File: config.mk
export PLATFORM = asap7
export DESIGN_NAME = uart_rx_cfg_flat
export DESIGN_NICKNAME = d
export VERILOG_FILES = /design/src/rtl/uart_pkg.sv /design/src/rtl/uart_rx_cfg_if.sv /design/src/rtl/uart_rx_sampler.sv /design/src/rtl/uart_rx_cfg.sv /design/src/flat_wrapper.sv
export SDC_FILE = /design/constraint.sdc
export NUM_CORES = 1
export LEC_CHECK = 0
export ABC_AREA = 1
export CAP_MARGIN = 20
export CORE_UTILIZATION = 65
export CORNER = BC
export CTS_BUF_LIST = BUFx2_ASAP7_75t_R BUFx4_ASAP7_75t_R BUFx8_ASAP7_75t_R
export CTS_CLUSTER_DIAMETER = 20
export DETAILED_ROUTE_END_ITERATION = 12
export DONT_BUFFER_PORTS = 1
export PLACE_DENSITY = 0.9
export SETUP_SLACK_MARGIN = 2.0
export SYNTH_ARGS = -nofsm -noshare
export SYNTH_HDL_FRONTEND = slang
export SYNTH_SLANG_ARGS = --single-unit
File: constraint.sdc
# times in ps, capacitances in fF
create_clock -name clk -period 370 [get_ports clk]
set_clock_uncertainty 10 [all_clocks]
set_input_delay 18.5 -clock clk [delete_from_list [all_inputs] [get_ports clk]]
set_output_delay 18.5 -clock clk [all_outputs]
set_load 10 [all_outputs]
File: src/rtl/uart_pkg.sv
// Shared UART definitions: parity mode codes and the receiver state encoding.
// The transmitter will reuse these, so keep them generic.
package uart_pkg;

    localparam int PAR_NONE = 0;
    localparam int PAR_ODD  = 1;
    localparam int PAR_EVEN = 2;

    typedef enum logic [2:0] {
        ST_IDLE,
        ST_START,
        ST_DATA,
        ST_PARITY,
        ST_STOP,
        ST_BREAK
    } rx_state_t;

endpackage

File: src/rtl/uart_rx_cfg_if.sv
// Receiver output bundle: one word per frame plus its error flags and busy.
interface uart_rx_cfg_if #(parameter int DATA_BITS = 8);

    logic [DATA_BITS-1:0] rx_data;
    logic                 rx_valid;
    logic                 parity_err;
    logic                 frame_err;
    logic                 busy;

    modport master (output rx_data, rx_valid, parity_err, frame_err, busy);
    modport slave  (input  rx_data, rx_valid, parity_err, frame_err, busy);

endinterface

File: src/rtl/uart_rx_sampler.sv
// Two-flop synchroniser for the rx pin plus a 3-tap majority vote.
// taps hold the two earlier samples; the third vote is the live rx_s.
module uart_rx_sampler (
    input  logic clk,
    input  logic rst,
    input  logic rx,
    input  logic sample,
    output logic rx_s,
    output logic bit_val
);

    logic       meta;
    logic [1:0] taps;

    // Idle-high reset so a reset never looks like a start edge.
    always_ff @(posedge clk) begin
        if (rst) begin
            meta <= 1'b1;
            rx_s <= 1'b1;
            taps <= 2'b11;
        end else begin
            meta <= rx;
            rx_s <= meta;
            if (sample) begin
                taps <= {taps[0], rx_s};
            end
        end
    end

    assign bit_val = (taps[1] & taps[0]) | (taps[1] & rx_s) | (taps[0] & rx_s);

endmodule

File: src/rtl/uart_rx_cfg.sv
// Configurable UART receiver: DATA_BITS payload, optional parity, 1/2 stop bits,
// majority-voted mid-bit sampling, false-start rejection and break handling.
module uart_rx_cfg
    import uart_pkg::*;
#(
    parameter int CLKS_PER_BIT = 1250,
    parameter int DATA_BITS    = 8,
    parameter int PARITY       = 0,
    parameter int STOP_BITS    = 1
) (
    input  logic          clk,
    input  logic          rst,
    input  logic          rx,
    uart_rx_cfg_if.master rx_bus
);

    localparam int CW   = $clog2(CLKS_PER_BIT);
    localparam int HALF = CLKS_PER_BIT / 2;

    localparam logic [CW-1:0] CNT_S0   = CW'(HALF - 1);
    localparam logic [CW-1:0] CNT_S1   = CW'(HALF);
    localparam logic [CW-1:0] CNT_DEC  = CW'(HALF + 1);
    localparam logic [CW-1:0] CNT_LAST = CW'(CLKS_PER_BIT - 1);
    localparam logic [3:0]    LAST_DATA = 4'(DATA_BITS - 1);
    localparam logic [3:0]    LAST_STOP = 4'(STOP_BITS - 1);

    if (CLKS_PER_BIT < 8) begin : g_chk_cpb
        $error("uart_rx_cfg: CLKS_PER_BIT must be at least 8");
    end
    if (DATA_BITS < 5 || DATA_BITS > 9) begin : g_chk_data
        $error("uart_rx_cfg: DATA_BITS must be in 5..9");
    end
    if (PARITY < PAR_NONE || PARITY > PAR_EVEN) begin : g_chk_par
        $error("uart_rx_cfg: PARITY must be 0, 1 or 2");
    end
    if (STOP_BITS < 1 || STOP_BITS > 2) begin : g_chk_stop
        $error("uart_rx_cfg: STOP_BITS must be 1 or 2");
    end

    rx_state_t            state;
    logic [CW-1:0]        cnt;
    logic [3:0]           idx;
    logic [DATA_BITS-1:0] shreg;
    logic                 par_err_q;
    logic                 frm_err_q;
    logic                 rx_s;
    logic                 bit_val;
    logic                 sample;
    logic                 decide;
    logic                 exp_par;

    assign sample  = (state != ST_IDLE) && ((cnt == CNT_S0) || (cnt == CNT_S1));
    assign decide  = (cnt == CNT_DEC);
    assign exp_par = (^shreg) ^ (PARITY == PAR_ODD);
    assign rx_bus.busy = (state != ST_IDLE);

    uart_rx_sampler u_sampler (
        .clk     (clk),
        .rst     (rst),
        .rx      (rx),
        .sample  (sample),
        .rx_s    (rx_s),
        .bit_val (bit_val)
    );

    // The counter free-runs through the frame; states change only at the
    // decision count, so each state spans from one bit centre to the next.
    // A start is ignored during the strobe cycle itself.
    always_ff @(posedge clk) begin
        if (rst) begin
            state             <= ST_IDLE;
            cnt               <= '0;
            idx               <= '0;
            shreg             <= '0;
            par_err_q         <= 1'b0;
            frm_err_q         <= 1'b0;
            rx_bus.rx_data    <= '0;
            rx_bus.rx_valid   <= 1'b0;
            rx_bus.parity_err <= 1'b0;
            rx_bus.frame_err  <= 1'b0;
        end else begin
            rx_bus.rx_valid <= 1'b0;
            if (cnt == CNT_LAST) begin
                cnt <= '0;
            end else begin
                cnt <= cnt + 1'b1;
            end

            case (state)
                ST_IDLE: begin
                    if (!rx_s && !rx_bus.rx_valid) begin
                        state     <= ST_START;
                        cnt       <= CW'(1);
                        idx       <= '0;
                        shreg     <= '0;
                        par_err_q <= 1'b0;
                        frm_err_q <= 1'b0;
                    end else begin
                        cnt <= '0;
                    end
                end
                ST_START: begin
                    if (decide) begin
                        if (bit_val) begin
                            state <= ST_IDLE;
                        end else begin
                            state <= ST_DATA;
                            idx   <= '0;
                        end
                    end
                end
                ST_DATA: begin
                    if (decide) begin
                        shreg <= {bit_val, shreg[DATA_BITS-1:1]};
                        if (idx == LAST_DATA) begin
                            idx   <= '0;
                            state <= (PARITY != PAR_NONE) ? ST_PARITY : ST_STOP;
                        end else begin
                            idx <= idx + 1'b1;
                        end
                    end
                end
                ST_PARITY: begin
                    if (decide) begin
                        if (bit_val != exp_par) begin
                            par_err_q <= 1'b1;
                        end
                        idx   <= '0;
                        state <= ST_STOP;
                    end
                end
                ST_STOP: begin
                    if (decide) begin
                        if (idx == LAST_STOP) begin
                            rx_bus.rx_valid   <= 1'b1;
                            rx_bus.rx_data    <= shreg;
                            rx_bus.parity_err <= par_err_q;
                            rx_bus.frame_err  <= frm_err_q | ~bit_val;
                            state <= (frm_err_q | ~bit_val) ? ST_BREAK : ST_IDLE;
                        end else begin
                            frm_err_q <= frm_err_q | ~bit_val;
                            idx       <= idx + 1'b1;
                        end
                    end
                end
                ST_BREAK: begin
                    if (rx_s) begin
                        state <= ST_IDLE;
                    end
                end
                default: begin
                    state <= ST_IDLE;
                end
            endcase
        end
    end

endmodule

File: src/flat_wrapper.sv
// flat-port wrapper written by rule: the top's interface ports become plain ports
module uart_rx_cfg_flat import uart_pkg::*;
#(
    parameter int CLKS_PER_BIT = 1250,
    parameter int DATA_BITS    = 8,
    parameter int PARITY       = 0,
    parameter int STOP_BITS    = 1
)
  (clk, rst, rx, rx_bus_rx_data, rx_bus_rx_valid, rx_bus_parity_err, rx_bus_frame_err, rx_bus_busy);
  uart_rx_cfg_if #(.DATA_BITS(DATA_BITS)) rx_bus_i ();
  input  logic clk;
  input  logic rst;
  input  logic rx;
  output wire logic [$bits(rx_bus_i.rx_data)-1:0] rx_bus_rx_data;
  output wire logic [$bits(rx_bus_i.rx_valid)-1:0] rx_bus_rx_valid;
  output wire logic [$bits(rx_bus_i.parity_err)-1:0] rx_bus_parity_err;
  output wire logic [$bits(rx_bus_i.frame_err)-1:0] rx_bus_frame_err;
  output wire logic [$bits(rx_bus_i.busy)-1:0] rx_bus_busy;
  assign rx_bus_rx_data = rx_bus_i.rx_data;
  assign rx_bus_rx_valid = rx_bus_i.rx_valid;
  assign rx_bus_parity_err = rx_bus_i.parity_err;
  assign rx_bus_frame_err = rx_bus_i.frame_err;
  assign rx_bus_busy = rx_bus_i.busy;
  uart_rx_cfg #(.CLKS_PER_BIT(CLKS_PER_BIT), .DATA_BITS(DATA_BITS), .PARITY(PARITY), .STOP_BITS(STOP_BITS)) u_core (.clk(clk), .rst(rst), .rx(rx), .rx_bus(rx_bus_i));
endmodule
==> run_results.csv, run 1 <==
group,metric,value,unit
outcome,status,"complete, no violations",
yosys,synthXorXnorAreaFrac,4.31,%
yosys,netlist_area,37.2,µm²
worst_hold_path,worst_hold_path.endpoint,"u_core.u_sampler.meta",
cells_and_area,drive_above_1_share,27.0,%
yosys,synth-simple-area-share,32.3,%
grt,grt-ovfl-total,0,
detailed_routing,vias_per_cell,6.38,
timing,setup_viol,0,
grt,grt_pass1_vias,2094,
grt,grt_pass1_wl,893,µm
yosys,yosysTopAreaCell,"DFFHQNx1",
detailed_routing,ant_nets,0,
cells_and_area,n_antenna_cell,0,
place,dp_hpwl,392,µm
clock_tree,cts_sinks,43,
yosys,syn_avg_cell_area,0.128,µm²
worst_hold_path,hold_start,"rx",
power,power_density,8900,nW/µm²
yosys,synth_flop_cell,"DFFHQNx1",
cells_and_area,fin_nets,295,
floorplanning,fp.dieH,9.56,µm
power,pwr-share-seq,54.2,%
grt,grt_max_degree,31,
setup_path,setup.worst_path.start,"u_core.state[2]",
setup_path,rr_startpoint,"u_core.state[2]",
yosys,syn-num-nets,293,
clock_tree,cts_setup_buffers,0,
worst_hold_path,hold_class,"in -> reg",
setup_path,worstRegToRegCells,6,
grt,grt.total_usage,7.60,%
flow_run,max-cap-violations,0,
floorplanning,row_count,27,
clock_tree,cts-root-buf,"BUFx2",
worst_hold_path,hold_depth,4,
place,place_congestion,0.554,
clock_tree,clk_path_buf_depth,2,
power,p_comb_share,22.0,%
setup_path,crit_slowest_cell,"DFFHQNx1",
power,p_total,0.000344,W
timing,layout_setup_ws,140,ps
yosys,synth_commonest_cells,"DFFHQNx1 (43), INVx1 (43), AOI21x1 (31)",
setup_path,crit_type,"reg -> reg",
setup_path,worstPathBufferInverterCount,1,
timing,drv_slew,0,
place,pre_cts_ws,144,ps
setup_path,end_kind,"flop",
floorplanning,boundaryPins,15,
timing,max_freq,4350,MHz
setup_path,ff2ff_setup_slack,140,ps
yosys,synth_comb_area_leader,"simple AND/OR/NAND/NOR gates",
power,swShare,33.0,%
timing,hold_viol_final,0,
place,portBuffers,0,
timing,worst_hold_slack,2.47,ps
detailed_routing,wl_per_cell,1.47,µm
power,irDropWorstVdd,0.00162,V
setup_path,startpoint_type,"flop",
setup_path,crit_fanout,11,
clock_tree,cts-buffers-inserted,5,
detailed_routing,drtPass1Iterations,2,
yosys,async_reset_ff_share,0,%
yosys,synth_adder_area_share,0.353,%
yosys,synth_seq_cells,43,
cells_and_area,fin_util,70.6,%
yosys,synth_top_area_share,33.7,%
power,clockPowerShare,23.8,%
yosys,ys_seq_area_share,33.7,%
floorplanning,die_width,9.56,µm
power,p_int,0.000230,W
setup_path,critical_path_required,391,ps
floorplanning,die-area,91.5,µm²
yosys,synth_cells,290,
cells_and_area,area_delta_synth_final,3.84,%
power,p_switching,0.000113,W
detailed_routing,via_count,2213,
detailed_routing,routed_wl,509,µm
timing,slew_headroom,55.0,%
setup_path,worstPathCellList,"AND3x4 -> INVx2 -> NAND3x2 -> NAND2x2 -> AND2x4 -> NOR2x2",
detailed_routing,drt_iter0_drc,51,
clock_tree,cts_tree,"done",
timing,rsz0062_at_grt,"false",
clock_tree,clk_pin_slew_worst_paths,30,ps
setup_path,path_delay_family,"simple AND/OR/NAND/NOR gates",
timing,worstMarginPinSlew,144,ps
floorplanning,initial_core_util,68.0,%
setup_path,rr_endpoint,"u_core.idx[1]",
yosys,synth.distinct_cells,32,
yosys,synth_compound_area_share,20.1,%
setup_path,cp_slowest_stage_delay,64,ps
floorplanning,core,54.7,µm²
power,total_leakage_power,24.0,nW
yosys,synth_warnings,1,
yosys,synth.area.top_cells,"DFFHQNx1 (34%), AOI21x1 (9.7%), NAND2x1 (5.4%)",
clock_tree,clk_latency,41,ps
setup_path,crit_arrival,251,ps
clock_tree,cts-htree-levels,2,
timing,tns,0,ps
timing,post-route-period-util,62.1,%
detailed_routing,drc,0,
timing,min_period,230,ps
==> sequential cells by signal, indices dropped and copies added, names as in the netlist <==
| register | flops |
|---|---|
| u_core.cnt | 11 |
| u_core.rx_bus.rx_data | 8 |
| u_core.shreg | 8 |
| u_core.idx | 4 |
| u_core.state | 3 |
| u_core.u_sampler.taps | 2 |
| u_core.frm_err_q | 1 |
| u_core.par_err_q | 1 |
| u_core.rx_bus.frame_err | 1 |
| u_core.rx_bus.parity_err | 1 |
| u_core.rx_bus.rx_valid | 1 |
| u_core.u_sampler.meta | 1 |
| u_core.u_sampler.rx_s | 1 |
==> repair_timing <==
action                                  in CTS  in global routing
endpoints found under the hold margin       32                  0
resized for setup                            0                  0
hold buffers                                 5                  0
endpoints found under the setup margin       0                  0
==> how the worst max path moves through the flow <==
stage          depth (start not counted)  slack [ps]             to
3_5_place_dp                           6         144  u_core.idx[1]
6_report                               6         140  u_core.idx[1]
4_1_cts                                6         144  u_core.idx[1]
5_1_grt                                6         136  u_core.idx[1]
2_1_floorplan                          7         173  u_core.cnt[8]
3_3_place_gp                           6         146  u_core.idx[1]
==> cells in the final DEF, fill, tap and decap left out, types with 2 or more instances in the layout <==
| master | synthesis | layout |
|---|---|---|
| AO21x1 | 17 | 17 |
| NAND2x1 | 23 | 23 |
| XOR2x2 | 9 | 9 |
| OR4x1 | 8 | 8 |
| NAND3x1 | 9 | 9 |
| DFFHQNx1 | 43 | 43 |
| NOR2x2 | 6 | 6 |
| AND2x2 | 9 | 9 |
| AND4x1 | 2 | 2 |
| OAI21x1 | 7 | 7 |
| NOR2x1 | 15 | 15 |
| OA21x2 | 14 | 14 |
| AND2x4 | 2 | 2 |
| INVx2 | 7 | 8 |
| AND3x4 | 3 | 3 |
| NAND3x2 | 3 | 3 |
| OR3x1 | 2 | 2 |
| INVx1 | 43 | 43 |
| BUFx2 | 3 | 12 |
| OR2x2 | 2 | 2 |
| AOI21x1 | 31 | 31 |
| AND3x1 | 13 | 13 |
| NAND2x2 | 6 | 6 |
==> worst min-delay path: cells and delay by family <==
kind                   cells  cell delay [ps]
and+or+nand+nor            1               14
buffers and inverters      3               34
==> per-stage QoR <==
step	cell area (µm²)	std cells
floorplan	37.2	290
global placement	37.7	334
detailed placement	37.7	334
CTS	38.6	347
global route	38.6	347
finish	38.6	347
==> power groups by stage <==
stage	Combinational, W	Sequential (W)	Clock [W]
after floorplan	0.0000757	0.000191	0
after global placement	0.0000705	0.000193	0
after detailed placement	0.0000713	0.000194	0
after CTS	0.0000759	0.000186	0.0000828
after global routing	0.0000784	0.000187	0.0000865
final	0.0000758	0.000186	0.0000817
==> cell families (layout without fill, tap and decap cells) <==
logic type	after synthesis	count (layout)
XOR/XNOR	10	10
buffers and inverters	61	64
AND/OR/NAND/NOR	105	105
flip-flops	43	43
AO/OA/AOI/OAI	70	70
adder cells (fa/ha/maj)	1	1
==> layout make-up <==
class | count | area [µm²]
repair buffers | 5 | 0.365
flip-flops and latches | 43 | 12.5
clock inverters | 1 | 0.0583
clock buffers | 7 | 0.510
inverters | 51 | 2.38
fillers | 288 | 16.1
well taps | 54 | 1.57
multi-input cells | 186 | 21.2
==> routing by layer <==
metal  GRT usage, %  vias to the layer above  wire [µm]
M2             16.9                     1186        204
M1                -                      934          -
M6                0                        0          0
M3             15.1                       82        247
M4             2.53                       11         44
M7                0                        -          0
M5             2.30                        0         11
Note: power is estimated with default switching activity, not from simulation.
==> run 2, diff against run 1 <==
--- a/config.mk
+++ b/config.mk
@@ -5,15 +5,15 @@
 export SDC_FILE = /design/constraint.sdc
 export NUM_CORES = 1
 export LEC_CHECK = 0
-export ABC_AREA = 1
+export ABC_AREA = 0
 export CAP_MARGIN = 20
-export CORE_UTILIZATION = 65
+export CORE_UTILIZATION = 64
 export CORNER = BC
 export CTS_BUF_LIST = BUFx2_ASAP7_75t_R BUFx4_ASAP7_75t_R BUFx8_ASAP7_75t_R
 export CTS_CLUSTER_DIAMETER = 20
 export DETAILED_ROUTE_END_ITERATION = 12
 export DONT_BUFFER_PORTS = 1
-export PLACE_DENSITY = 0.9
+export PLACE_DENSITY = 0.88
 export SETUP_SLACK_MARGIN = 2.0
 export SYNTH_ARGS = -nofsm -noshare
 export SYNTH_HDL_FRONTEND = slang
==> constraint.sdc (replaced) <==
# times in ps, capacitances in fF
create_clock -name clk -period 230 [get_ports clk]
set_clock_uncertainty 10 [all_clocks]
set_input_delay 11.5 -clock clk [delete_from_list [all_inputs] [get_ports clk]]
set_output_delay 11.5 -clock clk [all_outputs]
set_load 10 [all_outputs]
==> run 2 against run 1 <==
Against the previous run: combinational power increased to 2.5 times the previous value; critical endpoint is now u_core.shreg[6]; fmax up 5.2%; routed wire length down 4.7%; utilization rose by 4.3 points; largest cell class unchanged; critical path depth grew 1; flip-flop and latch count unchanged; die area down 11%; power rose by 82%; highest routed layer unchanged; setup slack got worse by 130 ps; count of clock-buffer cells in the layout fell by 1; sequential power increased by 65%; synthesized cell count shrank 14%.
==> run_results.csv, run 2 <==
group,metric,value,unit
outcome,status,"complete, no violations",
clock_tree,cts_hold_buf,9,
power,clockPowerShare,20.2,%
power,power_density,17800,nW/µm²
place,place_congestion,0.504,
setup_path,crit_slowest_cell,"DFFHQNx1",
setup_path,crit_fanout,16,
setup_path,path_delay_family,"simple AND/OR/NAND/NOR gates",
timing,hold_viol_final,0,
yosys,synth_commonest_cells,"DFFHQNx1 (43), INVx1 (35), AND3x1 (23)",
grt,grt.total_usage,8.13,%
grt,grt-ovfl-total,0,
timing,worstMarginPinSlew,82.8,ps
detailed_routing,drc,0,
timing,slew_headroom,74.1,%
timing,tns,0,ps
detailed_routing,ant_nets,0,
yosys,syn_avg_cell_area,0.127,µm²
clock_tree,clk_latency,40,ps
cells_and_area,largest_register_ffs,11,
setup_path,crit_arrival,240,ps
yosys,synth_warnings,1,
detailed_routing,m2_length,192,µm
cells_and_area,final_area,35.2,µm²
yosys,synth_flop_cell,"DFFHQNx1",
setup_path,worstPathBufferInverterCount,1,
power,swShare,33.6,%
timing,max_freq,4580,MHz
yosys,synth-simple-area-share,29.7,%
floorplanning,die_width,9.04,µm
clock_tree,cts_tree,"done",
power,total_leakage_power,24.0,nW
clock_tree,cts-buffers-inserted,5,
yosys,synth_seq_cells,43,
yosys,yosysTopAreaCell,"DFFHQNx1",
detailed_routing,drtPass1Iterations,2,
cells_and_area,fin_nets,277,
floorplanning,row_count,25,
detailed_routing,via_count,2104,
setup_path,setup.worst_path.start,"u_core.cnt[8]",
detailed_routing,vias_per_cell,6.49,
clock_tree,clk_path_buf_depth,2,
floorplanning,core,47.0,µm²
grt,grt_max_degree,19,
grt,grt_pass1_wl,829,µm
yosys,synth.distinct_cells,34,
cells_and_area,layout_common_cells,"DFFHQNx1 (43), INVx1 (34), AND3x1 (23)",
place,dp_hpwl,363,µm
floorplanning,boundaryPins,15,
grt,grt_use_m2,17.2,%
timing,post-route-period-util,94.9,%
yosys,async_reset_ff_share,0,%
power,irDropWorstVdd,0.00375,V
flow_run,max-cap-violations,0,
place,portBuffers,0,
yosys,synth.area.top_cells,"DFFHQNx1 (40%), AND3x1 (6.3%), NAND2x1 (5.5%)",
grt,gr-usage-m4,2.50,%
grt,grt_pass1_vias,1995,
cells_and_area,regMostFlops,"u_core.cnt",
cells_and_area,final_common_cell,"DFFHQNx1",
power,p_comb_share,30.9,%
timing,setup_viol,0,
grt,busiest_layer,"M2",
setup_path,crit_type,"reg -> reg",
power,p_int,0.000415,W
detailed_routing,wl_per_cell,1.50,µm
detailed_routing,routed_wl,485,µm
timing,drv_slew,0,
setup_path,cp_slowest_stage_delay,51,ps
yosys,syn-num-nets,253,
floorplanning,initial_core_util,67.5,%
cells_and_area,n_antenna_cell,0,
yosys,synth_adder_area_share,0.413,%
detailed_routing,wl_m4,34,µm
yosys,synth_comb_area_leader,"simple AND/OR/NAND/NOR gates",
yosys,synth_cells,250,
floorplanning,fp.dieH,9.04,µm
cells_and_area,reg_top3,"u_core.cnt (11), u_core.rx_bus.rx_data (8), u_core.shreg (8)",
yosys,ys_seq_area_share,39.5,%
setup_path,startpoint_type,"flop",
yosys,synthMostInstantiatedCell,"DFFHQNx1",
clock_tree,cts-root-buf,"BUFx2",
worst_hold_path,hold_start,"rst",
cells_and_area,area_delta_synth_final,10.9,%
clock_tree,cts_sinks,43,
cells_and_area,final.fill_count,231,
setup_path,critical_path_required,252,ps
detailed_routing,dr_wl_m3,243,µm
power,pwr-share-seq,48.9,%
place,place_area,34.0,µm²
yosys,synthXorXnorAreaFrac,6.11,%
worst_hold_path,hold_class,"in -> reg",
cells_and_area,drive_above_1_share,36.1,%
clock_tree,clk_pin_slew_worst_paths,28,ps
clock_tree,cts_setup_buffers,0,
yosys,netlist_area,31.7,µm²
clock_tree,cts-htree-levels,2,
power,p_switching,0.000210,W
detailed_routing,drt_iter0_drc,64,
yosys,synth_compound_area_share,16.9,%
timing,min_period,218,ps
grt,m3_usage,17.1,%
setup_path,crit_path_frequent_cell,"AND3x1",
setup_path,end_kind,"flop",
setup_path,rr_startpoint,"u_core.cnt[8]",
clock_tree,post_cts_resized,0,
yosys,synth_top_area_share,39.5,%
setup_path,worstPathCellList,"AND3x1 -> AND2x2 -> AND3x1 -> AO21x1 -> BUFx6f -> AND3x1 -> OA21x2",
floorplanning,die-area,81.8,µm²
timing,rsz0062_at_grt,"false",
[run 2: cells by family (layout without fill, tap and decap cells)]
family,Yosys count,in the layout
AOI/OAI and AO/OA,48,48
xor gates and xnor gates,12,12
adders and majority gates,1,1
buffers and inverters,45,69
DFF,43,43
and+or+nand+nor,101,101
[run 2: path summary, 6_finish.rpt]
check / to / slack (ps) / cells past startpoint
setup reg to reg: u_core.shreg[6] / 12 / 7
hold reg to reg: u_core.u_sampler.rx_s / 22 / 1
setup / recovery: u_core.shreg[6] / 12 / 7
hold / removal: u_core.idx[3] / 7 / 5
[run 2: area by class of cell]
cell class | count | area (µm²) | share of cell area, %
clock inverter | 1 | 0.0729 | 0.207
tap | 50 | 1.46 | 4.14
timing repair buffer | 27 | 2.29 | 6.50
sequential | 43 | 12.5 | 35.6
multi-input combinational | 162 | 16.9 | 47.9
inverter | 35 | 1.55 | 4.39
clock buffer | 6 | 0.437 | 1.24
[run 2: worst register-to-register path, stage by stage (launching register included)]
cell and delay [ps]:
DFFHQNx1 51, AND3x1 24, AND2x2 20, AND3x1 30, AO21x1 19, BUFx6f 19, AND3x1 22, OA21x2 15
[run 2: power groups by stage]
stage | Clock (W) | Combinational [W] | Sequential, W
CTS | 0.000128 | 0.000192 | 0.000306
detailed placement | 0 | 0.000185 | 0.000318
global placement | 0 | 0.000184 | 0.000317
floorplan | 0 | 0.000160 | 0.000320
finish | 0.000126 | 0.000193 | 0.000306
global route | 0.000136 | 0.000201 | 0.000307
[run 2: routing by layer]
layer / vias up / share of wire, %
M4: 16 / 7.0
M6: 0 / 0
M7: - / 0
M2: 1115 / 40
M1: 882 / -
M3: 91 / 50
M5: 0 / 2.9
[run 2: metrics by stage]
| step | setup WS, ps | utilization (%) | power (W) | std cells | hold slack, ps |
|---|---|---|---|---|---|
| floorplan | 5.60 | - | 0.000480 | 250 | 6.05 |
| global placement | 13.2 | 72.4 | 0.000502 | 308 | -1.94 |
| detailed placement | 10.3 | 72.4 | 0.000503 | 308 | -2.02 |
| CTS | 13.1 | 74.9 | 0.000626 | 324 | 4.78 |
| global route | 5.92 | 74.9 | 0.000644 | 324 | 5.35 |
| finish | 11.8 | 74.9 | 0.000626 | 324 | 6.62 |
==> run 3, diff against run 2 <==
--- a/config.mk
+++ b/config.mk
@@ -7,13 +7,13 @@
 export LEC_CHECK = 0
 export ABC_AREA = 0
 export CAP_MARGIN = 20
-export CORE_UTILIZATION = 64
+export CORE_UTILIZATION = 65
 export CORNER = BC
 export CTS_BUF_LIST = BUFx2_ASAP7_75t_R BUFx4_ASAP7_75t_R BUFx8_ASAP7_75t_R
 export CTS_CLUSTER_DIAMETER = 20
 export DETAILED_ROUTE_END_ITERATION = 12
 export DONT_BUFFER_PORTS = 1
-export PLACE_DENSITY = 0.88
+export PLACE_DENSITY = 0.9
 export SETUP_SLACK_MARGIN = 2.0
 export SYNTH_ARGS = -nofsm -noshare
 export SYNTH_HDL_FRONTEND = slang
==> constraint.sdc (replaced) <==
# times in ps, capacitances in fF
create_clock -name clk -period 260 [get_ports clk]
set_clock_uncertainty 10 [all_clocks]
set_input_delay 13 -clock clk [delete_from_list [all_inputs] [get_ports clk]]
set_output_delay 13 -clock clk [all_outputs]
set_load 10 [all_outputs]
==> run 3 against run 2 <==
Against the previous run: register-to-register slack improved by 20 ps; routed wire length is 1.0% lower; sequential share of layout area rose by 1.0 points; final cell count is 3.1% lower; clock power fell by 6%; fmax is 4.3% lower; cell area decreased by 2.7%; largest cell class unchanged; utilization fell by 1.5 points; combinational power shrank 17%; via count shrank 2.1%; global-route usage shrank 0.33 points.
==> run_results.csv, run 3 (synthesis results as in run 2) <==
group,metric,value,unit
grt,grt.total_usage,7.80,%
detailed_routing,wl_per_cell,1.53,µm
floorplanning,fp.dieH,8.99,µm
place,portBuffers,0,
place,post-place-cells,297,
setup_path,crit_type,"reg -> reg",
outcome,status,"complete, no violations",
clock_tree,cts_tree,"done",
floorplanning,die_width,8.99,µm
detailed_routing,drt_iter0_drc,40,
clock_tree,cts-root-buf,"BUFx2",
grt,grt_use_m2,16.7,%
clock_tree,clk_latency,40,ps
detailed_routing,drtPass1Iterations,4,
worst_hold_path,hold_depth,5,
cells_and_area,fin_nets,266,
setup_path,ff2ff_setup_slack,32,ps
grt,gr-usage-m4,2.68,%
cells_and_area,final_common_cell,"DFFHQNx1",
timing,slew_headroom,78.1,%
grt,busiest_layer,"M2",
cells_and_area,layout_common_cells,"DFFHQNx1 (43), INVx1 (35), AND3x1 (23)",
cells_and_area,regMostFlops,"u_core.cnt",
setup_path,crit_fanout,6,
floorplanning,boundaryPins,15,
power,p_int,0.000364,W
cells_and_area,fin_cells,314,
timing,worstMarginPinSlew,70.1,ps
power,power_density,16100,nW/µm²
power,irDropWorstVdd,0.00410,V
grt,grt_pass1_vias,1871,
floorplanning,row_count,25,
place,place_congestion,0.509,
timing,max_freq,4390,MHz
detailed_routing,via_count,2059,
timing,rsz0062_at_grt,"false",
cells_and_area,seqCellArea,12.5,µm²
floorplanning,initial_core_util,68.0,%
flow_run,max-cap-violations,0,
timing,setup_viol,0,
power,pwr-share-seq,49.2,%
clock_tree,cts-buffers-inserted,5,
clock_tree,clk_pin_slew_worst_paths,30,ps
grt,m3_usage,16.3,%
timing,post-route-period-util,87.7,%
clock_tree,cts_setup_buffers,0,
grt,grt_max_degree,25,
cells_and_area,fin_util,73.4,%
clock_tree,clk_path_buf_depth,2,
setup_path,crit_arrival,252,ps
cells_and_area,reg_top3,"u_core.cnt (11), u_core.rx_bus.rx_data (8), u_core.shreg (8)",
floorplanning,die-area,80.8,µm²
place,dp_hpwl,352,µm
detailed_routing,vias_per_cell,6.56,
setup_path,critical_path_required,284,ps
setup_path,rr_startpoint,"u_core.cnt[1]",
cells_and_area,area_delta_synth_final,7.85,%
place,pre_cts_ws,30.6,ps
cells_and_area,multi_input_area,16.9,µm²
worst_hold_path,hold_class,"in -> reg",
grt,grt_pass1_wl,794,µm
power,p_switching,0.000189,W
setup_path,startpoint_type,"flop",
setup_path,worstRegToRegCells,6,
worst_hold_path,hold_start,"rst",
floorplanning,core,46.7,µm²
power,p_comb_share,29.2,%
timing,tns,0,ps
detailed_routing,ant_nets,0,
clock_tree,cts_sinks,43,
cells_and_area,drive_above_1_share,33.3,%
worst_hold_path,worst_hold_path.endpoint,"u_core.state[1]",
power,swShare,34.2,%
timing,min_period,228,ps
clock_tree,cts-htree-levels,2,
power,clockPowerShare,21.6,%
cells_and_area,largest_register_ffs,11,
cells_and_area,n_antenna_cell,0,
cells_and_area,final.fill_count,227,
power,total_leakage_power,22.5,nW
grt,grt-ovfl-total,0,
timing,drv_slew,0,
timing,layout_setup_ws,32.0,ps
timing,hold_viol_final,0,
detailed_routing,drc,0,
detailed_routing,routed_wl,480,µm
setup_path,end_kind,"flop",
setup_path,rr_endpoint,"u_core.cnt[10]",
-- run 3: changes by cell type in the layout (fill, tap and decap cells not counted), sizes merged --
cell,before,now
BUF,33,22
INV,36,37
-- run 3: final cells by class --
cell class,instances,share of cell area [%]
repair buffers,16,3.71
multi-input cells,162,49.2
well taps,50,4.26
clock buffers,6,1.28
flip-flops and latches,43,36.6
clock inverters,2,0.426
inverters,35,4.47
-- run 3: how the worst max path moves through the flow --
stage | from | end | slack (ps)
detailed placement | u_core.cnt[1] | u_core.cnt[10] | 31
floorplan | u_core.state[1] | u_core.idx[3] | 23
global placement | u_core.cnt[1] | u_core.cnt[10] | 34
global route | u_core.cnt[1] | u_core.cnt[10] | 27
finish | u_core.cnt[1] | u_core.cnt[10] | 32
CTS | u_core.cnt[1] | u_core.cnt[10] | 32
-- run 3: what timing repair did --
action / in CTS / in global routing
hold endpoints to repair: 9 / 0
hold buffers: 9 / 0
gates resized for setup: 0 / 0
-- run 3: metrics by stage --
step | area (µm²) | power [W] | hold WS [ps]
after floorplan | 31.7 | 0.000424 | 7.55
after global placement | 33.0 | 0.000436 | -0.820
after detailed placement | 33.0 | 0.000437 | -0.887
after CTS | 34.2 | 0.000553 | 7.93
after global routing | 34.2 | 0.000567 | 6.59
final | 34.2 | 0.000553 | 7.82
-- run 3: metal layers --
layer / vias to the layer above / wire length [µm]
M1: 860 / -
M2: 1085 / 185
M3: 102 / 240
M4: 12 / 42
M5: 0 / 11
M6: 0 / 0
M7: - / 0
-- run 3: power groups by stage --
stage | Sequential, W | Combinational (W) | Clock (W)
2_1_floorplan | 0.000283 | 0.000141 | 0
3_3_place_gp | 0.000282 | 0.000153 | 0
3_5_place_dp | 0.000282 | 0.000155 | 0
4_1_cts | 0.000272 | 0.000161 | 0.000120
5_1_grt | 0.000273 | 0.000167 | 0.000127
6_report | 0.000272 | 0.000161 | 0.000119
-- run 3: critical path: stages (launching register included) --
cell	delay, ps
DFFHQNx1	55
OR4x2	41
OR3x2	30
OR3x2	30
OR3x2	28
XNOR2x1	10
AND2x4	15
